<file path="src/rtl/mem_arb_pkg.sv">
`default_nettype none
// ============================================================================
// Module      : mem_arb_pkg
// Description : Shared types and constants for the core-to-memory bus
//               arbiter: FSM state and grant encodings, the bus request
//               bundle, and access-size codes (log2 of the byte count).
// Revision    : 1.0 - initial release
// ============================================================================
package mem_arb_pkg;

    // Arbiter FSM states
    typedef enum logic [1:0] {
        IDLE = 2'd0,
        REQ  = 2'd1,
        WAIT = 2'd2
    } arb_state_t;

    // Owner of the current bus transaction
    typedef enum logic {
        GRANT_I = 1'b0,
        GRANT_D = 1'b1
    } grant_t;

    // Access size codes, log2 of the byte count
    localparam logic [2:0] MSIZE_1 = 3'd0;
    localparam logic [2:0] MSIZE_2 = 3'd1;
    localparam logic [2:0] MSIZE_4 = 3'd2;
    localparam logic [2:0] MSIZE_8 = 3'd3;

    // Width of the bus bundle at the default configuration
    localparam int BUS_ADDR_W = 64;
    localparam int BUS_DATA_W = 64;

    // One bus request as carried on the core-to-memory port
    typedef struct packed {
        logic                    write;
        logic [BUS_ADDR_W-1:0]   addr;
        logic [2:0]              size;
        logic [BUS_DATA_W/8-1:0] strobe;
        logic [BUS_DATA_W-1:0]   wdata;
    } bus_req_t;

endpackage
`default_nettype wire

</file>
<file path="src/rtl/mem_arbiter.sv">
`default_nettype none
// ============================================================================
// Module      : mem_arbiter
// Description : Shares the single core-to-memory bus port between the fetch
//               stage (I) and the memory stage (D). The winning request is
//               latched, presented on the bus with a valid/ready handshake,
//               and the bus response is routed back to the winner as a
//               one-cycle ok pulse. One transaction outstanding at a time.
//               D has priority over I.
// Options     : MEM_ARB_STARVE_GUARD_EN - after STARVE_LIMIT consecutive D
//               grants made while I was waiting, the next contested
//               arbitration goes to I.
// Ports       : clk, reset (async, active-high)
//               ireq_*  / iresp_*  fetch request / response
//               dreq_*  / dresp_*  memory-stage request / response
//               breq_*  / bresp_*  bus request (valid/ready) / response
// Revision    : 1.0 - initial release
// ============================================================================
module mem_arbiter
    import mem_arb_pkg::*;
#(
    parameter int ADDR_W       = 64,
    parameter int DATA_W       = 64,
    parameter int STARVE_LIMIT = 4
) (
    input  logic                clk,
    input  logic                reset,
    // Fetch requester
    input  logic                ireq_valid,
    input  logic [ADDR_W-1:0]   ireq_addr,
    output logic                iresp_ok,
    output logic [DATA_W-1:0]   iresp_data,
    // Memory-stage requester
    input  logic                dreq_valid,
    input  logic                dreq_write,
    input  logic [ADDR_W-1:0]   dreq_addr,
    input  logic [2:0]          dreq_size,
    input  logic [DATA_W/8-1:0] dreq_strobe,
    input  logic [DATA_W-1:0]   dreq_wdata,
    output logic                dresp_ok,
    output logic [DATA_W-1:0]   dresp_data,
    // Bus
    output logic                breq_valid,
    input  logic                breq_ready,
    output logic                breq_write,
    output logic [ADDR_W-1:0]   breq_addr,
    output logic [2:0]          breq_size,
    output logic [DATA_W/8-1:0] breq_strobe,
    output logic [DATA_W-1:0]   breq_wdata,
    input  logic                bresp_valid,
    input  logic [DATA_W-1:0]   bresp_data
);

    if (STARVE_LIMIT < 1) begin : g_starveLimitCheck
        $error("mem_arbiter: STARVE_LIMIT must be at least 1");
    end

    arb_state_t          r_state;
    grant_t              r_grant;
    logic                r_breqValid;
    logic                r_breqWrite;
    logic [ADDR_W-1:0]   r_breqAddr;
    logic [2:0]          r_breqSize;
    logic [DATA_W/8-1:0] r_breqStrobe;
    logic [DATA_W-1:0]   r_breqWdata;

    logic w_anyReq;
    logic w_forceI;
    logic w_grantI;
    logic w_respFire;

    assign w_anyReq = ireq_valid || dreq_valid;
    // I wins only when D is absent, or when the starvation guard forces it.
    assign w_grantI = ireq_valid && (!dreq_valid || w_forceI);

`ifdef MEM_ARB_STARVE_GUARD_EN
    localparam int c_CNT_W = $clog2(STARVE_LIMIT + 1);

    logic [c_CNT_W-1:0] r_starveCnt;

    assign w_forceI = (r_starveCnt == c_CNT_W'(STARVE_LIMIT));

    // Counts D grants that overtook a waiting I; any I grant clears it.
    always_ff @(posedge clk or posedge reset) begin
        if (reset) begin
            r_starveCnt <= '0;
        end else if (r_state == IDLE && w_anyReq) begin
            if (w_grantI) begin
                r_starveCnt <= '0;
            end else if (ireq_valid && !w_forceI) begin
                r_starveCnt <= r_starveCnt + c_CNT_W'(1);
            end
        end
    end
`else
    assign w_forceI = 1'b0;
`endif

    // Arbitration FSM. The bus request fields come only from the registers
    // below, so they hold steady through any amount of backpressure.
    always_ff @(posedge clk or posedge reset) begin
        if (reset) begin
            r_state      <= IDLE;
            r_grant      <= GRANT_I;
            r_breqValid  <= 1'b0;
            r_breqWrite  <= 1'b0;
            r_breqAddr   <= '0;
            r_breqSize   <= '0;
            r_breqStrobe <= '0;
            r_breqWdata  <= '0;
        end else begin
            case (r_state)
                IDLE: begin
                    if (w_anyReq) begin
                        r_state     <= REQ;
                        r_breqValid <= 1'b1;
                        if (w_grantI) begin
                            r_grant      <= GRANT_I;
                            r_breqWrite  <= 1'b0;
                            r_breqAddr   <= ireq_addr;
                            r_breqSize   <= MSIZE_8;
                            r_breqStrobe <= '0;
                            r_breqWdata  <= '0;
                        end else begin
                            r_grant      <= GRANT_D;
                            r_breqWrite  <= dreq_write;
                            r_breqAddr   <= dreq_addr;
                            r_breqSize   <= dreq_size;
                            r_breqStrobe <= dreq_strobe;
                            r_breqWdata  <= dreq_wdata;
                        end
                    end
                end
                REQ: begin
                    if (breq_ready) begin
                        r_state     <= WAIT;
                        r_breqValid <= 1'b0;
                    end
                end
                WAIT: begin
                    if (bresp_valid) begin
                        r_state <= IDLE;
                    end
                end
                default: begin
                    r_state     <= IDLE;
                    r_breqValid <= 1'b0;
                end
            endcase
        end
    end

    // Response routing is combinational so the ok lands in the same cycle as
    // bresp_valid; data is zeroed outside the pulse to keep idle outputs quiet.
    assign w_respFire = (r_state == WAIT) && bresp_valid;
    assign iresp_ok   = w_respFire && (r_grant == GRANT_I);
    assign dresp_ok   = w_respFire && (r_grant == GRANT_D);
    assign iresp_data = iresp_ok ? bresp_data : '0;
    assign dresp_data = dresp_ok ? bresp_data : '0;

    assign breq_valid  = r_breqValid;
    assign breq_write  = r_breqWrite;
    assign breq_addr   = r_breqAddr;
    assign breq_size   = r_breqSize;
    assign breq_strobe = r_breqStrobe;
    assign breq_wdata  = r_breqWdata;

endmodule
`default_nettype wire

</file>
<file path="config.mk">
export PLATFORM = asap7
export DESIGN_NAME = mem_arbiter
export DESIGN_NICKNAME = d
export VERILOG_FILES = /design/src/rtl/mem_arb_pkg.sv /design/src/rtl/mem_arbiter.sv
export SDC_FILE = /design/constraint.sdc
export NUM_CORES = 1
export LEC_CHECK = 0
export BUFFER_PORTS_ARGS = -buffer_cell BUFx4_ASAP7_75t_R
export CAP_MARGIN = 20
export CORE_ASPECT_RATIO = 0.5
export CORE_MARGIN = 1.5
export CORE_UTILIZATION = 32
export CORNER = BC
export CTS_BUF_LIST = BUFx4_ASAP7_75t_R BUFx8_ASAP7_75t_R
export DETAILED_ROUTE_END_ITERATION = 16
export GPL_ROUTABILITY_DRIVEN = 0
export PLACE_DENSITY = 0.64
export SLEW_MARGIN = 25
export SYNTH_ARGS = -nofsm -noshare
export SYNTH_HDL_FRONTEND = slang
export SYNTH_SLANG_ARGS = --single-unit
</file>
<file path="constraint.sdc">
# times in ps, capacitances in fF
create_clock -name clk -period 488 [get_ports clk]
set_clock_uncertainty 5 [all_clocks]
set_input_delay 0 -clock clk [delete_from_list [all_inputs] [get_ports clk]]
set_output_delay 0 -clock clk [all_outputs]
set_load 1 [all_outputs]
</file>
# Yosys cells after proc, flatten, opt, wreduce, memory -nomap -nowiden
# Cells that the tools add are included.
# totals
regBits,144
input_bits,274
wordCells,40
# op_classes
n_eq_ne,5
n_mux,15
bitwise,2
n_reduce_logical,10
# ops
operator,n
two-way mux 64 bit,4
two-way mux 8 bit,1
two-way mux 2 bit,3
!= test 2 bit (second input constant),3
case mux 2 bit (3 select lines),1
AND reduction 3 bit,2
logical AND 1 bit,4
two-way mux 1 bit,4
two-way mux 3 bit,1
case mux 1 bit (3 select lines),1
== test 2 x 1 -> 1 bit (second input constant),1
== test 2 bit (second input constant),1
logical NOT 2 bit,1
NOT 1 bit,2
AND reduction 2 bit,1
logical NOT 1 bit,1
logical OR 1 bit,1

# Logic depth before layout (Yosys ltp)
# Gate-level depths: netlist of the first run.
# depth
word_depth,4
mapped_depth,6

# Worst setup path after synthesis of the first run
# No wires, ideal clock.
# synth_path
kind,flip-flop to flip-flop
start,register r_state[0]
end,register r_breqAddr[38] (netlist: breq_addr[38])
setup_time_ps,14.7
t_arrival_ps,146.6
required_time_ps,468.3
setup_slack_ps,321.6
path_stages_with_launch,7
synth_period_minus_slack_ps,166.4
path_cell_list,DFFASRHQNx1 BUFx6f AND2x4 OAI21x1 BUFx6f BUFx4f OA31x2
# synth_via
elab_chain_cells,2
# synth_rtl
item,line,text
start: declaration,mem_arbiter.sv:58,arb_state_t r_state;
start signal: assignment,mem_arbiter.sv:103,r_state <= IDLE;
start signal: assignment,mem_arbiter.sv:115,r_state <= REQ;
start signal: assignment,mem_arbiter.sv:136,r_state <= WAIT;
logical NOT 2 bit,mem_arbiter.sv:112,case (r_state)
AND reduction 2 bit (no source line),-,
end signal: assignment,mem_arbiter.sv:120,r_breqAddr <= ireq_addr;
end signal: assignment,mem_arbiter.sv:127,r_breqAddr <= dreq_addr;
end: declaration,mem_arbiter.sv:62,logic [ADDR_W-1:0] r_breqAddr;
# Every way passes these cells.
# A chain may end at the register's enable or synchronous reset.

# Final worst setup path of the first run
# layout_path
start,register r_state[1]
end,output iresp_data[45]
# layout_via
elab_chain_cells,4
# layout_rtl
item,line,text
== test 2 bit,mem_arbiter.sv:155,assign w_respFire = (r_state == WAIT) && bresp_valid;
logical AND 1 bit,mem_arbiter.sv:155,
logical AND 1 bit,mem_arbiter.sv:156,assign iresp_ok = w_respFire && (r_grant == GRANT_I);
two-way mux 64 bit,mem_arbiter.sv:158,assign iresp_data = iresp_ok ? bresp_data : '0;
end: declaration,mem_arbiter.sv:32,"output logic [DATA_W-1:0] iresp_data,"
# Every way passes these cells.

==> results by group, run 1 <==
Status
  • Status: finished clean

Synth
  • Share of the synthesized area in the top cell type: 45.0%
  • Synthesized flop and latch total: 144
  • Cells after synthesis: 848
  • Largest cells by area after synthesis: DFFASRHQNx1, OA31x2, AND2x2
  • Mean Syn Cell Area: about 0.14 um^2
  • Synth cell types: 22
  • YS warnings: 1
  • Seq/Total Area, Yosys: a little under half
  • Mapped Area: 121 um^2
  • Leading area contributor after synthesis: DFFASRHQNx1

Worst setup path
  • Critical R2R Launch: r_state[0]
  • Crit path cell chain: INVx1, AND4x1, BUFx3, AND2x2, BUFx4
  • Slowest-stage cell, CP: AND4x1
  • Cell family with the largest share of critical-path delay: simple AND/OR/NAND/NOR gates
  • Buffers & Inverters on Critical Path: 3
  • Critical path arrival: 312 ps
  • Crit Path Max Fanout: 37
  • Worst EP required: 483 ps
  • Worst setup path start: r_state[1]
  • CP peak stage delay: 75 ps
  • Worst setup path category: reg -> out
  • Startpoint types: flip-flop
  • Worst Setup End Kind: output pin

Die
  • Initial Util: about a third
  • IO Pins: 545
  • Site Rows: 50
  • Total core area: roughly 370 um^2
  • Die area: ~500 um^2
  • Die X: slightly above 30 um
  • Vert. Die Dim: 16.8 um

Clocking
  • CTS buffer count: 17
  • CTS Buffer Depth: 2
  • Clock Latency Late Sink: 48 ps
  • H-Tree Depth: 4
  • Clock Sinks: between 100 and 150
  • CTS tree: built
  • Clk pin slew, worst setup/hold paths: 14 ps
  • Post-CTS Setup Repair Bufs: 0
  • Root buf cell: BUFx8

Power and ir drop
  • P_int: 2050 uW
  • Combinational group share of total power: 60.0%
  • Clock power frac: 12.8%
  • P_leak: about 0.13 uW
  • Sw Share: 31.7%
  • Cell Pwr Density: 12900 mW/mm^2
  • Peak supply drop: just under 4000 uV
  • Seq pwr share: 27.2%
  • P_sw: ~950 uW

Finish
  • Final instance area: 232 um^2
  • Area Overhead vs Synth: 91.4%
  • Final net count: roughly 2400
  • Ant. Diodes: 0
  • Share of layout cells above drive strength 1: 72.5%

Timing
  • Unrepaired setup endpoints after global routing: no
  • Worst slew margin: a little over two fifths
  • Total negative slack: 0 ps
  • # setup viols final: 0
  • Final Cycle Share: 64.9%
  • Final worst path period need: 317 ps
  • Final Max Tran Viols: 0
  • Max Clk Rate: 3160 MHz
  • Hold Vio Cnt, Final: 0
  • Slew @ Worst Pin: ~180 ps
  • Hold_ws: 0.843 ps

Route
  • Iteration-0 DRC Markers: around 400
  • WL final: 5290 um
  • Drt via density: 6.25
  • Routed Antenna Nets: 0
  • Via Count: 14149
  • Residual DRC: 0
  • DRT Pass-1 Iters: 4
  • Wire length per cell: 2.34 um

Place
  • I/O Buffers: 544
  • Hpwl dp: 3630 um
  • Dpl cell area: around 180 um^2

Flow run
  • Max_cap viols: 0

Global route
  • Vias in the first global route: 12316
  • Largest net degree at the start of global routing: 96
  • GR Util All Layers: 11.1%
  • First-pass GRT wire length: 7080 um
  • Total gr overflow: 0

Worst hold path
  • HP Start: dreq_wdata[45]
  • HP Class: in -> reg
[cell usage after synthesis (all sizes together)]
cell type / count
OA211: 1
INV: 149
AO32: 74
AO21: 3
AND3: 65
AOI22: 2
OA21: 64
OR3: 2
NAND2: 2
AND2: 129
BUF: 80
TIEHI: 1
OA31: 64
AND4: 2
DFFASRHQN: 144
OR2: 64
OAI21: 2
[worst reg2reg max path: stages (launching register included)]
cell and delay, ps:
DFFASRHQNx1 62, AND2x4 45, OAI21x1 42, BUFx6f 38, OA31x2 95, BUFx2 14
[flip-flops by register name (all words and copies together), names as in the netlist]
register and count:
breq_addr 64, breq_wdata 64, breq_strobe 8, breq_size 3, r_state 2, breq_valid 1, breq_write 1, r_grant 1
[kinds of logic after synthesis]
group,synth area share [%]
AND/OR/NAND/NOR,19.1
other,0.0361
buffers and inverters,11.0
AO/OA/AOI/OAI,24.8
flip-flops,45.0
[power by group through the flow]
stage / clock network, uW / registers, uW / logic, uW
after floorplan: 0 / 818 / 892
after global placement: 0 / 822 / 1410
after detailed placement: 0 / 824 / 1430
after CTS: 386 / 814 / 1650
after global routing: 400 / 824 / 1870
final: 385 / 816 / 1800
[cells in the final DEF (no fill, tap or decap)]
cell / netlist / routed
AND2x2: 128 / 128
AND2x4: 1 / 1
AND3x1: 65 / 65
AND4x1: 2 / 2
AO21x1: 3 / 3
AO32x1: 74 / 74
AOI22x1: 2 / 2
BUFx2: 63 / 641
BUFx3: 1 / 6
BUFx4: 0 / 545
BUFx6f: 9 / 3
BUFx8: 0 / 19
DFFASRHQNx1: 144 / 144
INVx1: 148 / 147
INVx2: 1 / 2
INVx3: 0 / 4
INVx4: 0 / 4
INVx5: 0 / 4
NAND2x1: 2 / 2
OA211x2: 1 / 1
OA21x2: 64 / 64
OA31x2: 64 / 64
OAI21x1: 2 / 2
OR2x2: 64 / 64
OR3x1: 2 / 2
TIEHIx1: 1 / 144
[metal layers]
| metal | up-vias | wire length [um] | share of wire, % | GRT usage, % |
|---|---|---|---|---|
| M7 | - | 0 | 0 | 0 |
| M6 | 0 | 0 | 0 | 0 |
| M5 | 0 | 641 | 12 | 8.71 |
| M4 | 532 | 522 | 9.9 | 3.86 |
| M3 | 1187 | 2730 | 52 | 23.8 |
| M2 | 7201 | 1400 | 26 | 18.3 |
| M1 | 5229 | - | - | - |
[worst paths after layout]
kind                                   to  slack (ps)  cells after the start
setup / recovery           iresp_data[45]         171                      5
hold / removal             breq_wdata[45]         0.8                      5
setup reg to reg             breq_addr[2]         174                      5
hold reg to reg                breq_valid          43                      2
max in group asynchronous  breq_wdata[22]         362                      5
min in group asynchronous   breq_addr[29]           4                      4
[stage by stage]
step	total power (uW)	utilization, %	cells	setup slack [ps]
after floorplan	1710	-	991	214
after global placement	2240	48.7	1590	216
after detailed placement	2250	48.7	1590	212
after CTS	2850	56.3	1948	170
after global routing	3090	62.5	2263	158
final	3000	62.5	2263	171
[repair_timing]
action / CTS / global route
hold buffers: 326 / 315
hold endpoints to repair: 204 / 157
gates resized for setup: 0 / 0
[final cells by class]
cell class              instances  area (um^2)
multi-input cells             474         53.2
tie cells                     144         6.30
well taps                     126         3.67
fillers                      1653          139
repair buffers               1194          103
clock inverters                12         1.04
clock buffers                  20         3.43
inverters                     149         6.56
flip-flops and latches        144         54.6
Note: power is estimated with default switching activity, not from simulation.
==> run 2: changes to the inputs <==
- clock period: 488 -> 321 ps (I/O delays scaled with it)
==> results by group, run 2 (synthesis results as in run 1) <==
Status
  • Status: finished clean

Finish
  • Area Overhead vs Synth: 92.3%
  • Post-Layout Cell Count: 2262 (-0.044%)
  • Share of layout cells above drive strength 1: 72.5% (about the same)
  • Commonest non-fill, non-tap cells in the layout: BUFx2, BUFx4, INVx1
  • Final net count: 2397 (-0.042%)
  • Commonest non-fill, non-tap cell in the layout: BUFx2
  • Ant. Diodes: 0 (unchanged)

Worst hold path
  • HP Class: in -> reg
  • HP Start: dreq_addr[6]

Worst setup path
  • Worst Setup End Kind: output pin
  • Startpoint types: flip-flop
  • Crit Path Max Fanout: 65 (+76%)
  • Critical path arrival: 282 ps (-30 ps)
  • Worst setup path start: r_state[1]
  • Worst setup path category: reg -> out
  • Critical R2R Launch: r_state[0]
  • Worst EP required: 316 ps (-167 ps)

Global route
  • Total gr overflow: 0 (unchanged)
  • GR Util All Layers: 11.1% (about the same)
  • First-pass GRT wire length: 7090 um (+0.23%)
  • Vias in the first global route: 12387 (+0.58%)
  • Largest net degree at the start of global routing: 83 (-14%)

Clocking
  • H-Tree Depth: 4 (unchanged)
  • Root buf cell: BUFx8
  • Cts repair resizes: 0 (unchanged)
  • Clock Sinks: 144 (unchanged)
  • CTS tree: built
  • Post-CTS Setup Repair Bufs: 0 (unchanged)
  • CTS buffer count: 17 (unchanged)
  • Clock Latency Late Sink: 48 ps (about the same)
  • CTS Buffer Depth: 2 (unchanged)
  • Clk pin slew, worst setup/hold paths: 14 ps (about the same)
  • Number of hold-repair buffers added at the cts stage: 328 (+0.61%)

Power and ir drop
  • Peak supply drop: 5950 uV (+50%)
  • P_leak: 0.134 uW (+0.43%)
  • Power, Total: 4570 uW (+52%)
  • Cell Pwr Density: 19600 mW/mm^2 (+52%)

Timing
  • # setup viols final: 0 (unchanged)
  • Total negative slack: 0 ps (unchanged)
  • Unrepaired setup endpoints after global routing: no
  • Slew @ Worst Pin: 181 ps (-1.84 ps)
  • Final Max Tran Viols: 0 (unchanged)
  • Final worst path period need: about 290 ps
  • Max Clk Rate: 3490 MHz
  • Worst slew margin: 43.3% (+0.57 points)
  • Final Cycle Share: 89.4%
  • Hold Vio Cnt, Final: 0 (unchanged)

Flow run
  • Max_cap viols: 0 (unchanged)

Route
  • DRT Pass-1 Iters: 4 (unchanged)
  • Wire length per cell: 2.34 um (about the same)
  • Routed Antenna Nets: 0 (unchanged)
  • WL final: 5280 um (about the same)
  • Drt via density: 6.26 (about the same)
  • Iteration-0 DRC Markers: 302 (-24%)
  • Residual DRC: 0 (unchanged)
  • Via Count: 14150 (+0.0071%)

Place
  • Hpwl dp: 3660 um (+0.81%)
  • I/O Buffers: 544 (unchanged)
  • DP Cell Count: 1597 (+0.44%)

Die
  • Initial Util: 32.7% (unchanged)
  • IO Pins: 545 (unchanged)
  • Die X: 30.5 um (unchanged)
  • Site Rows: 50 (unchanged)
  • Die area: 512 um^2 (unchanged)
  • Vert. Die Dim: 16.8 um (unchanged)
  • Total core area: 371 um^2 (unchanged)
run 2: layer usage:
metal | track usage (%) | routed length, um
M7 | 0 | 3
M6 | 0 | 0
M5 | 7.40 | 580
M4 | 3.65 | 498
M3 | 25.0 | 2800
M2 | 18.1 | 1400
run 2: through the flow:
stage                     instance area [um^2]  hold WS (ps)  setup slack [ps]  utilization, %
final                                      233         0.543              34.1            62.8
after global routing                       233        -0.244              32.5            62.8
after CTS                                  211         -25.7              54.6            56.8
after detailed placement                   182          8.38              97.4            48.9
after global placement                     182          8.72               100            48.9
after floorplan                            127         -9.70              46.8               -
run 2: final cells by class:
cell class                 instances  area [um^2]
tie                              144         6.30
timing repair buffer            1193          104
multi-input combinational        474         53.2
inverter                         149         6.56
clock inverter                    15         2.14
sequential                       144         54.6
clock buffer                      17         2.97
tap                              126         3.67
fill                            1708          138
run 2: report_power, final:
part           internal (uW)  switching (uW)  total, uW  leakage [uW]
clock                    275             314        589       0.00379
sequential              1130             107       1240        0.0168
combinational           1690            1050       2750         0.113
run 2: worst max-delay path, cell delays in order (launching register included):
cell,delay (ps)
DFFASRHQNx1,53
INVx1,24
AND4x1,31
BUFx3,36
AND2x2,31
BUFx4,18
run 2: path summary, 6_finish.rpt:
check	end	slack, ps	cells past startpoint
max	iresp_data[37]	34	5
min	breq_addr[6]	0.5	5
min reg2reg	breq_valid	44	2
max reg2reg	breq_addr[34]	66	5
min in group asynchronous	breq_size[0]	12	6
max in group asynchronous	breq_wdata[7]	236	7
